This run uses the IHP SG13G2 PDK with a modified .lib file. The gates' delay, capacitance and power values were changed, so the results differ from those of the original IHP SG13G2. The other PDK files (.lef, .gds, wire RC) are unchanged.

`src/rtl/draw_sequencer.sv`:
```
// Pixel-sweep controller: walks a full screen or a sprite row-major, issues ROM addresses and
// presents latency-aligned x/y/color/plot to the VGA adapter, then pulses done.
module draw_sequencer #(
  parameter int SCREEN_W = 160,
  parameter int SCREEN_H = 120,
  parameter int SPRITE_W = 40,
  parameter int SPRITE_H = 40,
  parameter int ROM_LAT  = 1
) (
  input  logic        clk,
  input  logic        resetn,
  input  logic        start,
  input  logic        mode,
  input  logic        black,
  input  logic [7:0]  x_origin,
  input  logic [6:0]  y_origin,
  output logic [14:0] rom_addr,
  input  logic [2:0]  rom_color,
  output logic [7:0]  x,
  output logic [6:0]  y,
  output logic [2:0]  color,
  output logic        plot,
  output logic        busy,
  output logic        done
);

  localparam logic [1:0] StIdle  = 2'd0;
  localparam logic [1:0] StSweep = 2'd1;
  localparam logic [1:0] StDrain = 2'd2;
  localparam logic [1:0] StDone  = 2'd3;

  logic [1:0] state;
  logic       modeQ;
  logic       blackQ;
  logic [7:0] xOrgQ;
  logic [6:0] yOrgQ;
  logic [7:0] col;
  logic [6:0] row;
  logic [1:0] drainCnt;

  logic [ROM_LAT-1:0] pipePlot;
  logic [7:0]         pipeX [ROM_LAT];
  logic [6:0]         pipeY [ROM_LAT];

  logic [7:0] lastCol;
  logic [6:0] lastRow;
  logic [8:0] xSum;
  logic [7:0] ySum;
  logic       clip;
  logic       sweepEnd;

  assign lastCol  = modeQ ? 8'(SPRITE_W - 1) : 8'(SCREEN_W - 1);
  assign lastRow  = modeQ ? 7'(SPRITE_H - 1) : 7'(SCREEN_H - 1);
  // Widened sums keep off-screen sprite pixels detectable instead of wrapping.
  assign xSum     = modeQ ? ({1'b0, xOrgQ} + {1'b0, col}) : {1'b0, col};
  assign ySum     = modeQ ? ({1'b0, yOrgQ} + {1'b0, row}) : {1'b0, row};
  assign clip     = (xSum >= 9'(SCREEN_W)) || (ySum >= 8'(SCREEN_H));
  assign sweepEnd = (col == lastCol) && (row == lastRow);

  always_ff @(posedge clk or negedge resetn) begin
    if (!resetn) begin
      state    <= StIdle;
      modeQ    <= 1'b0;
      blackQ   <= 1'b0;
      xOrgQ    <= 8'd0;
      yOrgQ    <= 7'd0;
      col      <= 8'd0;
      row      <= 7'd0;
      rom_addr <= 15'd0;
      drainCnt <= 2'd0;
      busy     <= 1'b0;
      done     <= 1'b0;
    end else begin
      case (state)
        StIdle: begin
          if (start) begin
            state    <= StSweep;
            busy     <= 1'b1;
            modeQ    <= mode;
            blackQ   <= black;
            xOrgQ    <= x_origin;
            yOrgQ    <= y_origin;
            col      <= 8'd0;
            row      <= 7'd0;
            rom_addr <= 15'd0;
          end
        end
        StSweep: begin
          if (sweepEnd) begin
            state    <= StDrain;
            drainCnt <= 2'd0;
          end else begin
            rom_addr <= rom_addr + 15'd1;
            if (col == lastCol) begin
              col <= 8'd0;
              row <= row + 7'd1;
            end else begin
              col <= col + 8'd1;
            end
          end
        end
        StDrain: begin
          if (drainCnt == 2'(ROM_LAT - 1)) begin
            state <= StDone;
            busy  <= 1'b0;
            done  <= 1'b1;
          end else begin
            drainCnt <= drainCnt + 2'd1;
          end
        end
        StDone: begin
          state <= StIdle;
          done  <= 1'b0;
        end
        default: state <= StIdle;
      endcase
    end
  end

  // Coordinate/visibility pipeline matches the ROM read latency slot for slot.
  always_ff @(posedge clk or negedge resetn) begin
    if (!resetn) begin
      pipePlot <= '0;
      for (int i = 0; i < ROM_LAT; i++) begin
        pipeX[i] <= 8'd0;
        pipeY[i] <= 7'd0;
      end
    end else begin
      pipePlot[0] <= (state == StSweep) && !clip;
      pipeX[0]    <= xSum[7:0];
      pipeY[0]    <= ySum[6:0];
      for (int i = 1; i < ROM_LAT; i++) begin
        pipePlot[i] <= pipePlot[i-1];
        pipeX[i]    <= pipeX[i-1];
        pipeY[i]    <= pipeY[i-1];
      end
    end
  end

  assign plot  = pipePlot[ROM_LAT-1];
  assign x     = pipeX[ROM_LAT-1];
  assign y     = pipeY[ROM_LAT-1];
  // ROM data is already registered and lands in the same cycle as its pipeline slot.
  assign color = (plot && !blackQ) ? rom_color : 3'b000;

endmodule

```
`config.mk`:
```
export PLATFORM = ihp-sg13g2
export DESIGN_NAME = draw_sequencer
export DESIGN_NICKNAME = d
export VERILOG_FILES = /design/src/rtl/draw_sequencer.sv
export SDC_FILE = /design/constraint.sdc
export NUM_CORES = 1
export LEC_CHECK = 0
export BUFFER_PORTS_ARGS = -buffer_cell sg13g2_buf_2
export CAP_MARGIN = 10
export CORE_MARGIN = 22
export CORE_UTILIZATION = 55
export DETAILED_ROUTE_END_ITERATION = 8
export LIB_FILES = /design/modified/sg13g2_stdcell_typ_1p20V_25C.lib
export PLACE_DENSITY = 0.78
export RECOVER_POWER = 50
export SKIP_CTS_REPAIR_TIMING = 1
export SLEW_MARGIN = 30
export SYNTH_ARGS = -nofsm -noshare
export SYNTH_HDL_FRONTEND = slang
export SYNTH_SLANG_ARGS = --single-unit
```
`constraint.sdc`:
```
create_clock -name clk -period 2.25 [get_ports clk]
set_input_delay 0.45 -clock clk [delete_from_list [all_inputs] [get_ports clk]]
set_output_delay 0.45 -clock clk [all_outputs]
set_load 0.01 [all_outputs]
```
`ihp-sg13g2_excerpts/config.mk`:
```
# From ihp-sg13g2/config.mk (excerpt)
# The design's config.mk overrides what is set with ?=.
export DONT_USE_CELLS += \
sg13g2_lgcp_1 \
sg13g2_sighold \
sg13g2_slgcp_1 \
sg13g2_dfrbp_2
export IO_PLACER_V ?= Metal2
export IO_PLACER_H ?= Metal3
export CORE_MARGIN ?= 17.5
export PLACE_DENSITY ?= 0.65
export MIN_ROUTING_LAYER    ?= Metal2
export MAX_ROUTING_LAYER    ?= Metal5
```
`ihp-sg13g2_excerpts/tech.lef`:
```
# From ihp-sg13g2/lef/sg13g2_tech.lef (excerpt)
LAYER Metal2
  TYPE ROUTING ;
  DIRECTION VERTICAL ;
  PITCH 0.48 ;
  WIDTH 0.20 ;
END Metal2
LAYER Metal3
  TYPE ROUTING ;
  DIRECTION HORIZONTAL ;
  PITCH 0.42 ;
  WIDTH 0.20 ;
END Metal3
LAYER Metal4
  TYPE ROUTING ;
  DIRECTION VERTICAL ;
  PITCH 0.48 ;
  WIDTH 0.20 ;
END Metal4
LAYER Metal5
  TYPE ROUTING ;
  DIRECTION HORIZONTAL ;
  PITCH 0.42 ;
  WIDTH 0.20 ;
END Metal5
# From ihp-sg13g2/lef/sg13g2_stdcell.lef (excerpt)
SITE CoreSite
  CLASS CORE ;
  SIZE 0.48 BY 3.78 ;
END CoreSite
```
`ihp-sg13g2_excerpts/setRC.tcl`:
```
# From ihp-sg13g2/setRC.tcl (excerpt)
# Resistance in kohm and capacitance in pF, per um of wire. Final timing uses extracted values instead.
set_layer_rc -layer Metal2 -resistance 2.53519E-03 -capacitance 1.69121E-04
set_layer_rc -layer Metal3 -resistance 1.54329E-03 -capacitance 1.82832E-04
set_layer_rc -layer Metal4 -resistance 6.31424E-04 -capacitance 1.66454E-04
set_layer_rc -layer Metal5 -resistance 6.84051E-04 -capacitance 8.57431E-05
set_wire_rc -signal -resistance 2.07259E-03 -capacitance 1.73072E-04
set_wire_rc -clock -resistance 2.48603E-03 -capacitance 1.44812E-04
```
`ihp-sg13g2_excerpts/modified/cells.lib`:
```
/* modified .lib (not the original values) */
/* An excerpt, not the whole library; the values are the modified ones that the flow read. It holds,
   for a selection of cell families, the type with the most instances after synthesis of run 1. It
   also covers part of the worst setup path after synthesis of run 1. Delay tables are given for
   some arcs of that path, cut to the rows and columns near its slews and loads. Of an arc's
   conditions, only those that set its delay on the path are kept. Further tables are examples, with
   their first few index points only. Other cells, attributes and tables are omitted. */
/* /design/modified/sg13g2_stdcell_typ_1p20V_25C.lib (modified) */
library (sg13g2_stdcell_typ_1p20V_25C) {
  delay_model : table_lookup;
  capacitive_load_unit (1,pf);
  leakage_power_unit : "1pW";
  time_unit : "1ns";
  voltage_unit : "1V";
  nom_voltage : 1.2;
  power_lut_template (POWER_7x7ds1) {
    variable_1 : input_transition_time;
    variable_2 : total_output_net_capacitance;
  }
  lu_table_template (TIMING_DELAY_7x7ds1) {
    variable_1 : input_net_transition;
    variable_2 : total_output_net_capacitance;
  }
  power_lut_template (passive_POWER_7x1ds1) {
    variable_1 : input_transition_time;
  }
  cell (sg13g2_a21oi_1) {
    area : 9.072;
    cell_leakage_power : 90.4368;
    pin (Y) {
      direction : "output";
      function : "!((A1*A2)+B1)";
      max_capacitance : 0.3;
    }
    pin (A1) {
      direction : "input";
      capacitance : 0.00388796;
    }
    pin (A2) {
      direction : "input";
      capacitance : 0.00393384;
    }
    pin (B1) {
      direction : "input";
      capacitance : 0.00371299;
    }
  }
  cell (sg13g2_a221oi_1) {
    area : 14.5152;
    pin (Y) {
      direction : "output";
      function : "!((A1*A2)+(B1*B2)+C1)";
      max_capacitance : 0.3;
      timing () {
        related_pin : "A2";
        timing_sense : negative_unate;
        timing_type : combinational;
        when : "(A1 * B1 * !B2 * !C1)";
        cell_rise (TIMING_DELAY_7x7ds1) {
          index_1 ("0.0186, 0.0966");
          index_2 ("0.001, 0.0234, 0.039");
          values ( \
            "0.131669, 0.35329, 0.505615", \
            "0.165266, 0.388281, 0.540836" \
          );
        }
      }
    }
    pin (A1) {
      direction : "input";
      capacitance : 0.00382685;
    }
    pin (A2) {
      direction : "input";
      capacitance : 0.00387319;
    }
    pin (B1) {
      direction : "input";
      capacitance : 0.00377264;
    }
    pin (B2) {
      direction : "input";
      capacitance : 0.00389656;
    }
    pin (C1) {
      direction : "input";
      capacitance : 0.00368411;
    }
  }
  cell (sg13g2_and2_1) {
    area : 9.072;
    cell_leakage_power : 61.9245;
    pin (X) {
      direction : "output";
      function : "(A*B)";
      max_capacitance : 0.3;
      timing () {
        related_pin : "A";
        timing_sense : positive_unate;
        timing_type : combinational;
        cell_rise (TIMING_DELAY_7x7ds1) {
          index_1 ("0.0186, 0.0966, 0.174");
          index_2 ("0.001, 0.0234, 0.039");
          values ( \
            "0.0590048, 0.120223, 0.159119", \
            "0.0876536, 0.149738, 0.188566", \
            "0.106454, 0.169274, 0.208303" \
          );
        }
      }
    }
    pin (A) {
      direction : "input";
      capacitance : 0.00277139;
    }
    pin (B) {
      direction : "input";
      capacitance : 0.00276437;
    }
  }
  cell (sg13g2_buf_1) {
    area : 7.2576;
    cell_leakage_power : 45.23;
    pin (X) {
      direction : "output";
      function : "A";
      max_capacitance : 0.3;
    }
    pin (A) {
      direction : "input";
      capacitance : 0.00319138;
    }
  }
  cell (sg13g2_buf_16) {
    area : 45.36;
    pin (X) {
      direction : "output";
      function : "A";
      max_capacitance : 4.8;
      timing () {
        related_pin : "A";
        timing_sense : positive_unate;
        timing_type : combinational;
        cell_rise (TIMING_DELAY_7x7ds1) {
          index_1 ("0.0966, 0.174");
          index_2 ("0.001, 0.3744");
          values ( \
            "0.0795685, 0.14346", \
            "0.100322, 0.165927" \
          );
        }
      }
    }
    pin (A) {
      direction : "input";
      capacitance : 0.0240404;
    }
  }
  cell (sg13g2_dfrbpq_1) {
    area : 48.9888;
    cell_leakage_power : 204.206;
    pin (Q) {
      direction : "output";
      function : "IQ";
      max_capacitance : 0.3;
      timing () {
        related_pin : "CLK";
        timing_sense : non_unate;
        timing_type : rising_edge;
        cell_rise (TIMING_DELAY_7x7ds1) {
          index_1 ("0.0186, 0.0966, 0.174");
          index_2 ("0.001, 0.0234, 0.039");
          values ( \
            "0.167254, 0.237065, 0.283413", \
            "0.207455, 0.277881, 0.324353", \
            "0.234921, 0.305218, 0.351678" \
          );
        }
      }
    }
    pin (CLK) {
      direction : "input";
      capacitance : 0.00382216;
      internal_power () {
        rise_power (passive_POWER_7x1ds1) {
          index_1 ("0.0186, 0.0966");
          values ( \
            "0.0173435, 0.016737" \
          );
        }
      }
    }
    pin (D) {
      direction : "input";
      capacitance : 0.00195908;
    }
    pin (RESET_B) {
      direction : "input";
      capacitance : 0.00701959;
    }
    ff (IQ,IQN) {
      clear : "RESET_B'";
      clocked_on : "CLK";
      next_state : "D";
    }
  }
  cell (sg13g2_inv_1) {
    area : 5.4432;
    cell_leakage_power : 29.6115;
    pin (Y) {
      direction : "output";
      function : "!(A)";
      max_capacitance : 0.3;
      timing () {
        related_pin : "A";
        timing_sense : negative_unate;
        timing_type : combinational;
        cell_rise (TIMING_DELAY_7x7ds1) {
          index_1 ("0.0186, 0.0966, 0.174");
          index_2 ("0.001, 0.0234, 0.039");
          values ( \
            "0.0289962, 0.119705, 0.180673", \
            "0.0561651, 0.179604, 0.243002", \
            "0.0697376, 0.227052, 0.297844" \
          );
        }
      }
    }
    pin (A) {
      direction : "input";
      capacitance : 0.00318287;
    }
  }
  cell (sg13g2_mux2_1) {
    area : 18.144;
    cell_leakage_power : 197.071;
    pin (X) {
      direction : "output";
      function : "(!S*A0)+(S*A1)";
      max_capacitance : 0.3;
      timing () {
        related_pin : "A0";
        timing_sense : positive_unate;
        timing_type : combinational;
        cell_rise (TIMING_DELAY_7x7ds1) {
          index_1 ("0.0186, 0.0966");
          index_2 ("0.001, 0.0234");
          values ( \
            "0.0637652, 0.120764", \
            "0.0924288, 0.149696" \
          );
        }
      }
    }
    pin (A0) {
      direction : "input";
      capacitance : 0.00322544;
    }
    pin (A1) {
      direction : "input";
      capacitance : 0.00334615;
    }
    pin (S) {
      direction : "input";
      capacitance : 0.00585836;
    }
  }
  cell (sg13g2_nand2_1) {
    area : 7.2576;
    cell_leakage_power : 51.9972;
    pin (Y) {
      direction : "output";
      function : "!(A*B)";
      max_capacitance : 0.3;
      internal_power () {
        related_pin : "B";
        rise_power (POWER_7x7ds1) {
          index_1 ("0.0186, 0.0966");
          index_2 ("0.001, 0.0234");
          values ( \
            "0.00320331, 0.00344559", \
            "0.00295279, 0.00322205" \
          );
        }
      }
    }
    pin (A) {
      direction : "input";
      capacitance : 0.0041846;
    }
    pin (B) {
      direction : "input";
      capacitance : 0.00431827;
    }
  }
  cell (sg13g2_nand4_1) {
    area : 10.8864;
    pin (Y) {
      direction : "output";
      function : "!(A*B*C*D)";
      max_capacitance : 0.3;
      timing () {
        related_pin : "B";
        timing_sense : negative_unate;
        timing_type : combinational;
        cell_fall (TIMING_DELAY_7x7ds1) {
          index_1 ("0.0186, 0.0966");
          index_2 ("0.001, 0.0234");
          values ( \
            "0.0726477, 0.254182", \
            "0.0990466, 0.28685" \
          );
        }
      }
    }
    pin (A) {
      direction : "input";
      capacitance : 0.00416299;
    }
    pin (B) {
      direction : "input";
      capacitance : 0.00436499;
    }
    pin (C) {
      direction : "input";
      capacitance : 0.00439215;
    }
    pin (D) {
      direction : "input";
      capacitance : 0.00434904;
    }
  }
  cell (sg13g2_nor2_1) {
    area : 7.2576;
    cell_leakage_power : 50.5833;
    pin (Y) {
      direction : "output";
      function : "!(A+B)";
      max_capacitance : 0.3;
      timing () {
        related_pin : "A";
        timing_sense : negative_unate;
        timing_type : combinational;
        cell_rise (TIMING_DELAY_7x7ds1) {
          index_1 ("0.0186, 0.0966");
          index_2 ("0.001, 0.0234, 0.039");
          values ( \
            "0.0406895, 0.167729, 0.254815", \
            "0.0636423, 0.197919, 0.285297" \
          );
        }
      }
    }
    pin (A) {
      direction : "input";
      capacitance : 0.00310149;
    }
    pin (B) {
      direction : "input";
      capacitance : 0.00297744;
    }
  }
  cell (sg13g2_o21ai_1) {
    area : 9.072;
    cell_leakage_power : 51.9224;
    pin (Y) {
      direction : "output";
      function : "!((A1+A2)*B1)";
      max_capacitance : 0.3;
      timing () {
        related_pin : "A2";
        timing_sense : negative_unate;
        timing_type : combinational;
        cell_rise (TIMING_DELAY_7x7ds1) {
          index_1 ("0.0966, 0.174, 0.3294");
          index_2 ("0.001, 0.0234");
          values ( \
            "0.0817446, 0.234353", \
            "0.100944, 0.266719", \
            "0.128643, 0.326888" \
          );
        }
      }
      internal_power () {
        related_pin : "B1";
        rise_power (POWER_7x7ds1) {
          index_1 ("0.0186, 0.0966");
          index_2 ("0.001, 0.0234, 0.039");
          values ( \
            "0.00182971, 0.00238457, 0.00237633", \
            "0.00166401, 0.00212956, 0.00217166" \
          );
        }
      }
    }
    pin (A1) {
      direction : "input";
      capacitance : 0.00384357;
    }
    pin (A2) {
      direction : "input";
      capacitance : 0.00380828;
    }
    pin (B1) {
      direction : "input";
      capacitance : 0.00365898;
    }
  }
  cell (sg13g2_or2_1) {
    area : 9.072;
    cell_leakage_power : 87.3202;
    pin (X) {
      direction : "output";
      function : "(A+B)";
      max_capacitance : 0.3;
      timing () {
        related_pin : "A";
        timing_sense : positive_unate;
        timing_type : combinational;
        cell_rise (TIMING_DELAY_7x7ds1) {
          index_1 ("0.0186, 0.0966, 0.174");
          index_2 ("0.001, 0.0234");
          values ( \
            "0.0563667, 0.122341", \
            "0.0935304, 0.160028", \
            "0.117497, 0.184864" \
          );
        }
      }
    }
    pin (A) {
      direction : "input";
      capacitance : 0.003555;
    }
    pin (B) {
      direction : "input";
      capacitance : 0.00330785;
    }
  }
  cell (sg13g2_xnor2_1) {
    area : 14.5152;
    cell_leakage_power : 124.651;
    pin (Y) {
      direction : "output";
      function : "!(A^B)";
      max_capacitance : 0.3;
      timing () {
        related_pin : "A";
        timing_sense : non_unate;
        timing_type : combinational;
        cell_rise (TIMING_DELAY_7x7ds1) {
          index_1 ("0.0186, 0.0966");
          index_2 ("0.001, 0.0234, 0.039");
          values ( \
            "0.0859458, 0.294536, 0.436628", \
            "0.129462, 0.345361, 0.488029" \
          );
        }
      }
    }
    pin (A) {
      direction : "input";
      capacitance : 0.00798294;
    }
    pin (B) {
      direction : "input";
      capacitance : 0.0072254;
    }
  }
}
```
Results with the modified .lib:
Word level (Yosys, flattened, before mapping):

Index checks and enable logic that the tools add are counted.

* register bits: 69
* bits of input ports: 23
* word-level logic and storage cells: 80

* $add $sub $neg: 6
* magnitude comparators: 2
* eq/ne operators: 11
* mux-type cells: 28
* reduce and logical (&&, ||, !) cells: 19

Operators with widths (count)
* two-way mux 8 bit: 5
* two-way mux 15 bit: 2
* case mux 15 bit (2 select lines): 1
* two-way mux 7 bit: 4
* case mux 8 bit (2 select lines): 1
* adder 15 x 1 -> 15 bit, second input constant: 1
* case mux 7 bit (2 select lines): 1
* != test 2 bit, second input constant: 6
* AND reduction 3 bit: 4
* two-way mux 2 bit: 5
* adder 8 x 8 -> 9 bit: 1
* greater-or-equal comparator 9 x 8 -> 1 bit, second input constant: 1
* two-way mux 9 bit: 1
* adder 7 x 7 -> 8 bit: 1
* adder 8 x 1 -> 8 bit, second input constant: 1
* equality test 8 bit: 1
* greater-or-equal comparator 8 x 7 -> 1 bit, second input constant: 1
* case mux 2 bit (4 select lines): 1
* nonzero test 2 bit: 4
* adder 7 x 1 -> 7 bit, second input constant: 1
* equality test 7 bit: 1
* equality test 2 bit, second input constant: 2
* logical NOT 2 bit: 2
* case mux 1 bit (2 select lines): 2
* other kinds (10): 16

Depth between registers and ports, before layout:

Gate-level depths: netlist of run 1.

* word-level depth: 6
* depth in mapped cells: 11
* gate-level depth less buffers: 8

Worst setup path after synthesis of run 1:

Ideal clock, no wire load.

* kind: register -> register
* start: register col[0]
* end: register pipePlot (netlist: plot)
* arrival time: 1.647 ns
* data required time: 2.096 ns
* path slack: 0.450 ns
* cell stages (with the launch flop): 10
* path buffers: 1
* path through: dfrbpq_1 buf_16 a22oi_1 o21ai_1 a21oi_2 a221oi_1 a21o_2 a21o_2 nand4_1 a221oi_1

* longest elaborated chain between the ends: 6

RTL lines
* start, declared: RTL line 37 `logic [7:0] col;`
* start signal, assigned: RTL line 98 `col <= col + 8'd1;`
* adder 8 x 8 -> 9 bit: RTL line 55 `assign xSum = modeQ ? ({1'b0, xOrgQ} + {1'b0, col}) : {1'b0, col};`
* two-way mux 9 bit (*): RTL line 55
* greater-or-equal comparator 9 x 8 -> 1 bit (*): RTL line 57 `assign clip = (xSum >= 9'(SCREEN_W)) || (ySum >= 8'(SCREEN_H));`
* logical OR 1 bit (*): RTL line 57
* logical NOT 1 bit (*): RTL line 129 `pipePlot[0] <= (state == StSweep) && !clip;`
* logical AND 1 bit (*): RTL line 129
* end signal, assigned by index: RTL line 133 `pipePlot[i] <= pipePlot[i-1];`
* end, declared: RTL line 41 `logic [ROM_LAT-1:0] pipePlot;`

Every way passes the cells marked *; elsewhere a longest branch is shown, timed or not.
A chain may end at the register's enable or synchronous reset.

Worst setup path after layout of run 1:

* start: register col[1]
* end: register pipePlot (netlist: plot)

Same word-level chain as after synthesis.

Cells and area after synthesis of run 1, for the excerpt's cell types:

Cells by type
* dfrbpq_1: count 69, area of all instances 3380.2 µm²
* nand2_1: count 48, area of all instances 348.4 µm²
* o21ai_1: count 46, area of all instances 417.3 µm²
* nor2_1: count 44, area of all instances 319.3 µm²
* buf_1: count 26, area of all instances 188.7 µm²
* xnor2_1: count 23, area of all instances 333.8 µm²
* a21oi_1: count 20, area of all instances 181.4 µm²
* and2_1: count 18, area of all instances 163.3 µm²
* inv_1: count 13, area of all instances 70.8 µm²
* mux2_1: count 12, area of all instances 217.7 µm²
* a221oi_1: count 12, area of all instances 174.2 µm²
* nand4_1: count 6, area of all instances 65.3 µm²
* or2_1: count 5, area of all instances 45.4 µm²
* buf_16: count 1, area of all instances 45.4 µm²
* types not in the excerpt (20): count 119, area of all instances 1389.5 µm²
* all cells: count 462, area of all instances 7340.7 µm²

Slew, load and delay along the worst setup path after synthesis of run 1:

Ideal clock, no wire load.

* kind: register -> register
* launch clock arrival: 0.0000 ns

Arc by arc
* dfrbpq_1: timing arc CLK->Q, edge in and out rise->rise, slew at the input 0.0000 ns, fanout 1, load capacitance 0.0244 pF, arc delay 0.2304 ns
* buf_16: timing arc A->X, edge in and out rise->rise, slew at the input 0.1148 ns, fanout 8, load capacitance 0.0357 pF, arc delay 0.0904 ns
* a22oi_1: timing arc B2->Y, edge in and out rise->fall, slew at the input 0.0232 ns, fanout 4, load capacitance 0.0137 pF, arc delay 0.0998 ns
* o21ai_1: timing arc A2->Y, edge in and out fall->rise, slew at the input 0.1334 ns, fanout 3, load capacitance 0.0170 pF, arc delay 0.2044 ns
* a21oi_2: timing arc A2->Y, edge in and out rise->fall, slew at the input 0.1943 ns, fanout 2, load capacitance 0.0074 pF, arc delay 0.1192 ns
* a221oi_1: timing arc B2->Y, edge in and out fall->rise, slew at the input 0.0684 ns, fanout 4, load capacitance 0.0159 pF, arc delay 0.2881 ns
* a21o_2: timing arc A2->X, edge in and out rise->rise, slew at the input 0.2950 ns, fanout 2, load capacitance 0.0082 pF, arc delay 0.2140 ns
* a21o_2: timing arc A1->X, edge in and out rise->rise, slew at the input 0.0457 ns, fanout 2, load capacitance 0.0090 pF, arc delay 0.1254 ns
* nand4_1: timing arc B->Y, edge in and out rise->fall, slew at the input 0.0415 ns, fanout 1, load capacitance 0.0038 pF, arc delay 0.1034 ns
* a221oi_1: timing arc A2->Y, edge in and out fall->rise, slew at the input 0.0894 ns, fanout 1, load capacitance 0.0020 pF, arc delay 0.1716 ns

* arrival time: 1.6467 ns
* data required time: 2.0962 ns
* path slack: 0.4496 ns

Results with the modified .lib:
==> out/qor.txt, run 1 <==
Worst Path Class, Setup: flip-flop to flip-flop
Max-fanout violation count: 1
RePlAce Congestion: 0.5478
Max Cap Viol: 0
Post-layout util: 63.08%
Sequential fraction of the synthesis area: 46.05%
Share of layout cells above drive strength 1: 15.37%
CTS root buf: buf_4
Row cnt: 30
Worst min-delay path category: input pin to flip-flop
Initial antenna violation count: 0
DR iter-0 viols: 278
Reg2Reg Setup Slack: 0.21 ns
Least-Margin Pin Slew: 0.4773 ns
CP Max Fanout: 6
Setup Skew: 0.006376 ns
Max rail drop VDD: 6.696 mV
Critical path capture point type: flip-flop
Ports: 59
Fin. Hold Viols: 0
FMAX: 491.1 MHz
Core Box Area: 13,060 um2
Tap Cells: 0
Total Routing Usage GR: 7.159%
Num CTS Buffers: 17
Syn. warnings: 1
Routed WL: 13,130 um
Final HPWL DP: 10,040 um
Drt drc: 0
Area grow syn2layout: 12.26%
Pleak: 164.3 nW
Via Count: 3,426
Final Slew Violations: 0
Failing checks: max-fanout violations
DRT Pass-1 Iters: 4
Starting Density: 56.19%
Final setup fails: 0
Post-Syn Instances: 462
Clock latency on the worst-skew pair: 0.33 ns
H-tree levels: 4
Mapped Nets: 485
Top cells by count, synth: 69 x dfrbpq_1, 48 x nand2_1, 46 x o21ai_1
Pwr Density: 583.1 nW/um2
Clk sink count: 69
Slew Limit Headroom: 80.96%
Reg clk slew, reported paths: 0.03 ns
Congestion Overflow GR: 0
Most frequent cell after synthesis: dfrbpq_1
# nets final: 567
Clk buf depth: 2
Startpoint Class: flip-flop
Unrepaired setup endpoints after global routing: no
Die extent in y: 159.5 um
CTS tree: done
Post-route ant nets: 0
WL per Instance: 23.74 um
Buffers on Ports: 58
Arrival @ worst endpoint: 2.21 ns
CP required: 2.42 ns
Synth Cell Area: 7341 um2
Synth area leader: dfrbpq_1
Register bit total from synthesis: 69
Synth cell types: 34
Status: finished with violations
Ys flop type: dfrbpq_1
Top cells by area, synth: dfrbpq_1 46%, o21ai_1 5.7%, nand2_1 4.7%
Global-route wire length before repair: 20,950 um
DIE WIDTH: 159.5 um
Min cycle time layout: 2.036 ns
Die area: 25,450 um2
Largest net degree at the start of global routing: 17
Syn Area/Cell: 15.89 um2
Setup_tns: 0 ns
Vias per inst: 6.195
Hold slack: 0.2828 ns
Crit share post-route: 90.49%
Top cell type's share of synthesized area: 46.05%
Vias in the first global route: 3,426
Antenna diodes: 0
final timing paths:
kind,depth (start not counted),endpoint,startpoint
min reg2reg,1,blackQ$_DFFE_PN0P_,blackQ$_DFFE_PN0P_
min in group asynchronous,1,rom_addr[5]$_DFFE_PN0P_,resetn
max reg2reg,8,plot$_DFF_PN0_,col[1]$_DFFE_PN0P_
max,8,plot$_DFF_PN0_,col[1]$_DFFE_PN0P_
min,3,xOrgQ[5]$_DFFE_PN0P_,x_origin[5]
max in group asynchronous,3,row[6]$_DFFE_PN0P_,resetn
metrics by stage:
step	setup slack, ns	total power, W	instance area, um2	cells
finish	0.2139	0.004805	8241	553
global route	0.03205	0.004955	8241	553
CTS	0.2137	0.004849	8270	553
detailed placement	0.2336	0.003756	7778	525
floorplan	0.4496	0.003607	7341	462
global placement	0.3176	0.003727	7778	525
routing by layer:
| layer | track usage (%) | wire [um] | vias to the layer above |
|---|---|---|---|
| Metal1 | - | - | 1811 |
| Metal2 | 18.08 | 6639 | 1503 |
| Metal3 | 11.34 | 5872 | 106 |
| Metal4 | 0 | 562 | 6 |
| Metal5 | 0 | 52 | - |
state kept, by name, summed over array words and instances (netlist names):
signal    flops
rom_addr     15
col           8
xOrgQ         8
x             8
row           7
yOrgQ         7
y             7
drainCnt      2
state         2
blackQ        1
busy          1
done          1
modeQ         1
plot          1
layout by cell type, fill, tap and decap left out:
master and n:
or3_2 3, nand4_1 6, mux2_1 12, a21oi_2 1
a221oi_1 12, or3_1 1, nor2b_1 10, xnor2_1 23
and4_1 4, buf_1 53, xor2_1 14, nor2_1 44
nand3_1 19, nand2_1 48, inv_2 1, buf_4 1
nand2b_1 13, nand3b_1 5, inv_1 13, a21o_1 6
or2_2 4, nor4_1 2, and3_1 4, buf_8 16
dfrbpq_1 69, nor3_1 12, a22oi_1 9, and2_1 18
a21o_2 4, buf_2 54, a21oi_1 20, or4_2 1
o21ai_1 46, or2_1 5
cells by family (layout without fill, tap and decap cells):
kind of cell | Yosys count | count (layout) | share of synthesized area (%)
xor gates and xnor gates | 37 | 37 | 7.316
AOI/OAI and AO/OA | 98 | 98 | 13.89
DFF | 69 | 69 | 46.05
buffers and inverters | 47 | 138 | 6.056
and+or+nand+nor | 199 | 199 | 23.73
muxes | 12 | 12 | 2.966
area by class of cell:
cell class	count	area, um2
fill	676	4823
multi-input combinational	346	3516
sequential	69	3380
timing repair buffer	96	774.7
clock buffer	28	491.7
inverter	14	78.02
worst max-delay path, stage by stage, from the launching register on:
cell and delay, ns:
dfrbpq_1 0.28, a22oi_1 0.20, o21ai_1 0.25, a21oi_2 0.14
a221oi_1 0.34, a21o_2 0.23, a21o_2 0.13, nand4_1 0.12
a221oi_1 0.18
where the power goes:
part	internal [W]	switching [W]
Sequential	0.00293	0.000127
Clock	0.000650	0.000438
Combinational	0.000319	0.000341
Total	0.00390	0.000907
No activity file was read; power rests on OpenSTA's default activity.
==> inputs of run 2 (changes only) <==
--- a/config.mk
+++ b/config.mk
@@ -5,13 +5,14 @@
 export SDC_FILE = /design/constraint.sdc
 export NUM_CORES = 1
 export LEC_CHECK = 0
+export ABC_AREA = 1
 export BUFFER_PORTS_ARGS = -buffer_cell sg13g2_buf_2
 export CAP_MARGIN = 10
 export CORE_MARGIN = 22
 export CORE_UTILIZATION = 55
 export DETAILED_ROUTE_END_ITERATION = 8
 export LIB_FILES = /design/modified/sg13g2_stdcell_typ_1p20V_25C.lib
-export PLACE_DENSITY = 0.78
+export PLACE_DENSITY = 0.8
 export RECOVER_POWER = 50
 export SKIP_CTS_REPAIR_TIMING = 1
 export SLEW_MARGIN = 30
Results with the modified .lib:
==> run 2 against run 1 <==
  * The run still ends with max-fanout violations unresolved
  * Final cell count down 8.5%
  * Flip-flop and latch count unchanged
  * Hold slack better by 0.010 ns
  * Cell area down 10%
  * Clock power about the same
  * Core utilization up 2.3 points
  * Register-to-register slack better by 0.06 ns
  * First-iteration DRC count down 29%
  * Via count down 16%
  * Clock skew down 0.0016 ns
  * Critical path type unchanged
  * Critical endpoint is now rom_addr[14]$_DFFE_PN0P_
  * Highest routed layer is now Metal4
==> out/qor.txt, run 2 <==
Area grow syn2layout: 17.48%
DR iter-0 viols: 196
Vias in the first global route: 2,875
DIE WIDTH: 150.9 um
Share of layout cells above drive strength 1: 16.80%
Arrival @ worst endpoint: 2.18 ns
Compound-Gate Fraction of Synth Area: 6.730%
Commonest non-fill, non-tap cells in the layout: 69 x dfrbpq_1, 65 x nor2_1, 58 x buf_2
Total Routing Usage GR: 6.960%
Core Box Area: 11,280 um2
Synth cell types: 28
WL per Instance: 21.80 um
Global-route wire length before repair: 17,490 um
Post-synthesis simple-gate area fraction: 26.92%
Main combinational cell family by area after synthesis: simple AND/OR/NAND/NOR gates
Num CTS Buffers: 17
CTS tree: done
Register Area: 3380 um2
Clock latency on the worst-skew pair: 0.32 ns
Top cells by count, synth: 69 x dfrbpq_1, 65 x nor2_1, 49 x inv_1
FMAX: 506.0 MHz
Clk buf depth: 2
Syn Area/Cell: 15.51 um2
Top cells by area, synth: dfrbpq_1 54%, nor2_1 7.5%, nand2_1 5.5%
Crit share post-route: 87.84%
Final setup fails: 0
Largest net degree at the start of global routing: 17
Min cycle time layout: 1.976 ns
Final HPWL DP: 8696 um
Final instance area: 7379 um2
Logic pwr share: 1.0%
Syn. warnings: 1
Pleak: 132.0 nW
Synth Cell Area: 6281 um2
Via Count: 2,877
Setup Skew: 0.004765 ns
Biggest register: rom_addr
Switching part of the total: 12.46%
Post-Syn Instances: 405
Mapped Nets: 428
Max stage delay on crit path: 0.26 ns
Internal power: 0.003208 W
Leading cell type in the layout, fill and taps excluded: dfrbpq_1
Register bit total from synthesis: 69
CP Max Fanout: 6
Die area: 22,760 um2
DRT Pass-1 Iters: 4
CP max-delay cell: dfrbpq_1
Crit path cell chain: nand3_1 -> nand2b_2 -> nor2_2 -> nand3_1 -> nor2_2 -> nand3_1 -> nand2b_2 -> nor2_2 -> nand3_1 -> nor2_2 -> nand2_1 -> nor2b_1
Startpoint Class: flip-flop
Max reg flops: 15
Initial antenna violation count: 0
Worst Path Class, Setup: flip-flop to flip-flop
CTS root buf: buf_4
Vias per inst: 5.686
Row cnt: 28
Switching power: 0.0004565 W
WP buf/inv: 0
CP top delay family: simple AND/OR/NAND/NOR gates
Worst min-delay path category: input pin to flip-flop
Slew Limit Headroom: 90.17%
RePlAce Congestion: 0.4807
Failing checks: max-fanout violations
Clock Power Share: 29.5%
Max rail drop VDD: 7.624 mV
Max Cap Viol: 0
Ports: 59
Critical path capture point type: flip-flop
# nets final: 520
Clk sink count: 69
Status: finished with violations
Post-route ant nets: 0
Most frequent cell after synthesis: dfrbpq_1
Congestion Overflow GR: 0
CP required: 2.45 ns
XOR/XNOR share of the synthesized area: 2.773%
Max-fanout violation count: 1
Setup WS post-layout: 0.2737 ns
Setup slack at placement: 0.3123 ns
Mux contribution to synthesized area: 4.333%
Final Slew Violations: 0
Synth area leader: dfrbpq_1
Footprint of the multi-input gates: 2560 um2
Die extent in y: 150.9 um
Setup_tns: 0 ns
Overall Power: 0.003665 W
Post-layout util: 65.43%
Unrepaired setup endpoints after global routing: no
Antenna diodes: 0
H-tree levels: 4
Least-Margin Pin Slew: 0.2465 ns
Starting Density: 55.69%
Sequential share of power: 69.5%
Area post-placement: 6909 um2
Tap Cells: 0
Top cell type's share of synthesized area: 53.81%
Buffers on Ports: 58
Ys flop type: dfrbpq_1
Pwr Density: 496.7 nW/um2
Routed WL: 11,030 um
Fin. Hold Viols: 0
Filler cells: 583
Sequential fraction of the synthesis area: 53.81%
Drt drc: 0
Reg clk slew, reported paths: 0.03 ns
==> run 2: changes by cell type after synthesis, moves of 8 or more <==
cell / before / now
xor2_1: 14 / 6
a221oi_1: 12 / 0
nor2b_1: 10 / 20
a22oi_1: 9 / 1
o21ai_1: 46 / 34
nor2_1: 44 / 65
xnor2_1: 23 / 6
nand2b_1: 13 / 3
a21oi_1: 20 / 10
buf_1: 26 / 6
inv_1: 13 / 49
nor3_1: 12 / 29
and2_1: 18 / 9
==> run 2: kinds of logic (layout without fill, tap and decap cells) <==
group / Yosys count / after routing
muxes: 15 / 15
and+or+nand+nor: 205 / 205
DFF: 69 / 69
AOI/OAI and AO/OA: 46 / 46
xor gates and xnor gates: 12 / 12
buffers and inverters: 58 / 159
==> run 2: final timing paths <==
check | startpoint | to | slack [ns] | cells after the start
max | rom_addr[0]$_DFFE_PN0P_ | rom_addr[14]$_DFFE_PN0P_ | 0.27 | 12
min | y_origin[3] | yOrgQ[3]$_DFFE_PN0P_ | 0.29 | 2
max reg2reg | rom_addr[0]$_DFFE_PN0P_ | rom_addr[14]$_DFFE_PN0P_ | 0.27 | 12
min reg2reg | yOrgQ[1]$_DFFE_PN0P_ | yOrgQ[1]$_DFFE_PN0P_ | 0.33 | 1
max in group asynchronous | resetn | xOrgQ[3]$_DFFE_PN0P_ | 1.24 | 3
min in group asynchronous | resetn | blackQ$_DFFE_PN0P_ | 0.49 | 1
==> run 2: cell type report <==
type,count,share of cell area (%)
flip-flops and latches,69,45.81
repair buffers,81,9.122
inverters,50,3.713
clock buffers,28,6.663
multi-input cells,278,34.69
==> run 2: routing by layer <==
metal   wire length [um]  global-route usage [%]  up-vias
Metal3              4404                   10.13       68
Metal2              6225                   18.46     1260
Metal1                 -                       -     1549
Metal5                 0                       0        -
Metal4               399                  0.3129        0
==> run 2: stage by stage <==
step	cells	hold slack, ns
finish	506	0.2929
detailed placement	478	0.3175
global route	506	0.2634
CTS	506	0.2810
global placement	478	0.3121
floorplan	405	0.3037
==> run 2: power by group through the flow <==
stage | registers, W | logic [W] | clock network [W]
after floorplan | 0.00257 | 0.000000549 | 0
after global placement | 0.00257 | 0.0000369 | 0
after detailed placement | 0.00257 | 0.0000381 | 0
after CTS | 0.00255 | 0.0000383 | 0.00110
after global routing | 0.00254 | 0.0000408 | 0.00114
final | 0.00255 | 0.0000371 | 0.00108
==> run 2: worst reg2reg max path: stages, from the launching register on <==
cell and delay [ns]:
dfrbpq_1 0.26, nand3_1 0.19, nand2b_2 0.18, nor2_2 0.09, nand3_1 0.18, nor2_2 0.12, nand3_1 0.16, nand2b_2 0.18
nor2_2 0.09, nand3_1 0.16, nor2_2 0.10, nand2_1 0.06, nor2b_1 0.07
==> inputs of run 3 (changes only) <==
--- a/config.mk
+++ b/config.mk
@@ -12,7 +12,7 @@
 export CORE_UTILIZATION = 55
 export DETAILED_ROUTE_END_ITERATION = 8
 export LIB_FILES = /design/modified/sg13g2_stdcell_typ_1p20V_25C.lib
-export PLACE_DENSITY = 0.8
+export PLACE_DENSITY_LB_ADDON = 0.12
 export RECOVER_POWER = 50
 export SKIP_CTS_REPAIR_TIMING = 1
 export SLEW_MARGIN = 30
==> constraint.sdc (replaced) <==
create_clock -name clk -period 2.32 [get_ports clk]
set_input_delay 0.116 -clock clk [delete_from_list [all_inputs] [get_ports clk]]
set_output_delay 0.116 -clock clk [all_outputs]
set_load 0.01 [all_outputs]
Results with the modified .lib:
==> run 3 against run 2 <==
  * The flow still finishes with violations (max-fanout violations)
  * Core utilization is 2.3 points higher
  * Worst setup slack improved by 0.14 ns
  * Largest cell class unchanged
  * Global-route usage is 0.095 points higher
  * Clock power hardly changed
  * Count of clock-buffer cells in the layout did not move
  * Combinational power is 49% higher
  * Critical endpoint unchanged
  * Via count increased by 0.21%
  * Hold slack worse by 0.16 ns
  * Largest power group unchanged
==> out/qor.txt, run 3 (synthesized netlist as in run 2, its figures left out) <==
Largest net degree at the start of global routing: 17
Global-route wire length before repair: 17,540 um
Commonest non-fill, non-tap cells in the layout: 69 x dfrbpq_1, 65 x nor2_1, 49 x inv_1
Reg2Reg Setup Slack: 0.41 ns
Buffers on Ports: 58
Setup_tns: 0 ns
Status: finished with violations
Row cnt: 28
Crit share post-route: 82.38%
Post-route ant nets: 0
Clk sink count: 69
Final Slew Violations: 0
Area post-placement: 6915 um2
Fin. Hold Viols: 0
Via Count: 2,883
Max reg flops: 15
Clock latency on the worst-skew pair: 0.33 ns
Clk buf depth: 2
Congestion Overflow GR: 0
Critical path capture point type: flip-flop
DR iter-0 viols: 106
Drt drc: 0
Least-Margin Pin Slew: 0.2431 ns
CP Max Fanout: 6
Pleak: 127.5 nW
Leading cell type in the layout, fill and taps excluded: dfrbpq_1
Filler cells: 557
Slew Limit Headroom: 90.30%
FF-to-FF path depth: 12
WL per Instance: 21.31 um
Max rail drop VDD: 12.52 mV
Vias per inst: 5.512
Total Routing Usage GR: 7.054%
Reg2Reg Launch Point: rom_addr[0]$_DFFE_PN0P_
Vias in the first global route: 2,876
Startpoint Class: flip-flop
Final instance area: 7637 um2
Worst Path Class, Setup: flip-flop to flip-flop
Ports: 59
CTS root buf: buf_4
Final HPWL DP: 8704 um
Logic pwr share: 1.5%
FMAX: 523.2 MHz
Worst r2r dst: rom_addr[14]$_DFFE_PN0P_
Die extent in y: 150.9 um
H-tree levels: 4
DIE WIDTH: 150.9 um
Reg clk slew, reported paths: 0.03 ns
Starting Density: 55.69%
Max Cap Viol: 0
Biggest register: rom_addr
Share of layout cells above drive strength 1: 14.15%
Max-fanout violation count: 1
Switching part of the total: 12.50%
Setup Skew: 0.003335 ns
Die area: 22,760 um2
Antenna diodes: 0
Final setup fails: 0
CTS tree: done
Hold slack: 0.1355 ns
Core Box Area: 11,280 um2
Routed WL: 11,150 um
Switching power: 0.0004467 W
RePlAce Congestion: 0.4879
Clock Power Share: 29.4%
Arrival @ worst endpoint: 2.12 ns
Failing checks: max-fanout violations
Min cycle time layout: 1.911 ns
Num CTS Buffers: 17
Initial antenna violation count: 0
DRT Pass-1 Iters: 4
# nets final: 537
Tap Cells: 0
Pwr Density: 468.1 nW/um2
CP required: 2.53 ns
Worst min-delay path category: input pin to async pin
Area grow syn2layout: 21.58%
Internal power: 0.003128 W
Unrepaired setup endpoints after global routing: no
Sequential share of power: 69.1%
## run 3: cell types whose count changed in the layout (fill, tap and decap cells not counted), sizes merged
| cell | delta |
|---|---|
| dlygate4sd3 | +17 |
## run 3: power groups by stage
stage / clock, W / combinational, W / sequential, W
final: 0.00105 / 0.0000552 / 0.00247
after global routing: 0.00112 / 0.0000591 / 0.00247
after CTS: 0.00107 / 0.0000378 / 0.00247
after detailed placement: 0 / 0.0000377 / 0.00249
after global placement: 0 / 0.0000364 / 0.00249
after floorplan: 0 / 0.000000533 / 0.00249
## run 3: worst max path at each step
stage                                 start                  endpoint  slack [ns]  depth (start not counted)
global route        rom_addr[0]$_DFFE_PN0P_  rom_addr[14]$_DFFE_PN0P_        0.23                         12
CTS                 rom_addr[0]$_DFFE_PN0P_  rom_addr[14]$_DFFE_PN0P_        0.41                         12
floorplan           rom_addr[0]$_DFFE_PN0P_  rom_addr[14]$_DFFE_PN0P_        0.59                         12
finish              rom_addr[0]$_DFFE_PN0P_  rom_addr[14]$_DFFE_PN0P_        0.41                         12
global placement    rom_addr[0]$_DFFE_PN0P_  rom_addr[14]$_DFFE_PN0P_        0.46                         12
detailed placement  rom_addr[0]$_DFFE_PN0P_  rom_addr[14]$_DFFE_PN0P_        0.42                         12
## run 3: per-stage QoR
| stage | power (W) | utilization (%) | setup slack, ns | std cells |
|---|---|---|---|---|
| finish | 0.003574 | 67.71 | 0.4088 | 523 |
| global route | 0.003650 | 67.71 | 0.2316 | 523 |
| CTS | 0.003576 | 65.67 | 0.4074 | 506 |
| detailed placement | 0.002529 | 61.31 | 0.4190 | 478 |
| global placement | 0.002528 | 61.31 | 0.4624 | 478 |
| floorplan | 0.002494 | - | 0.5937 | 405 |
## run 3: final cells by class
class	instances	area (um2)	share of cell area, %
flip-flops and latches	69	3380	44.26
inverters	50	274.0	3.588
multi-input cells	278	2560	33.52
clock buffers	28	491.7	6.439
repair buffers	98	930.8	12.19
## run 3: per-layer routing
layer | vias to the layer above | wire length, um | global-route usage [%]
Metal1 | 1586 | - | -
Metal2 | 1242 | 6441 | 18.73
Metal3 | 55 | 4489 | 10.50
Metal4 | 0 | 215 | 0
Metal5 | - | 0 | 0
## run 3: worst max-delay path: stages, from the launching register on
cell and delay, ns:
dfrbpq_1 0.27, nand3_1 0.18, nand2b_2 0.17, nor2_2 0.09, nand3_1 0.17, nor2_2 0.12, nand3_1 0.16, nand2b_2 0.18
nor2_2 0.09, nand3_1 0.13, nor2_2 0.10, nand2_1 0.06, nor2b_1 0.07
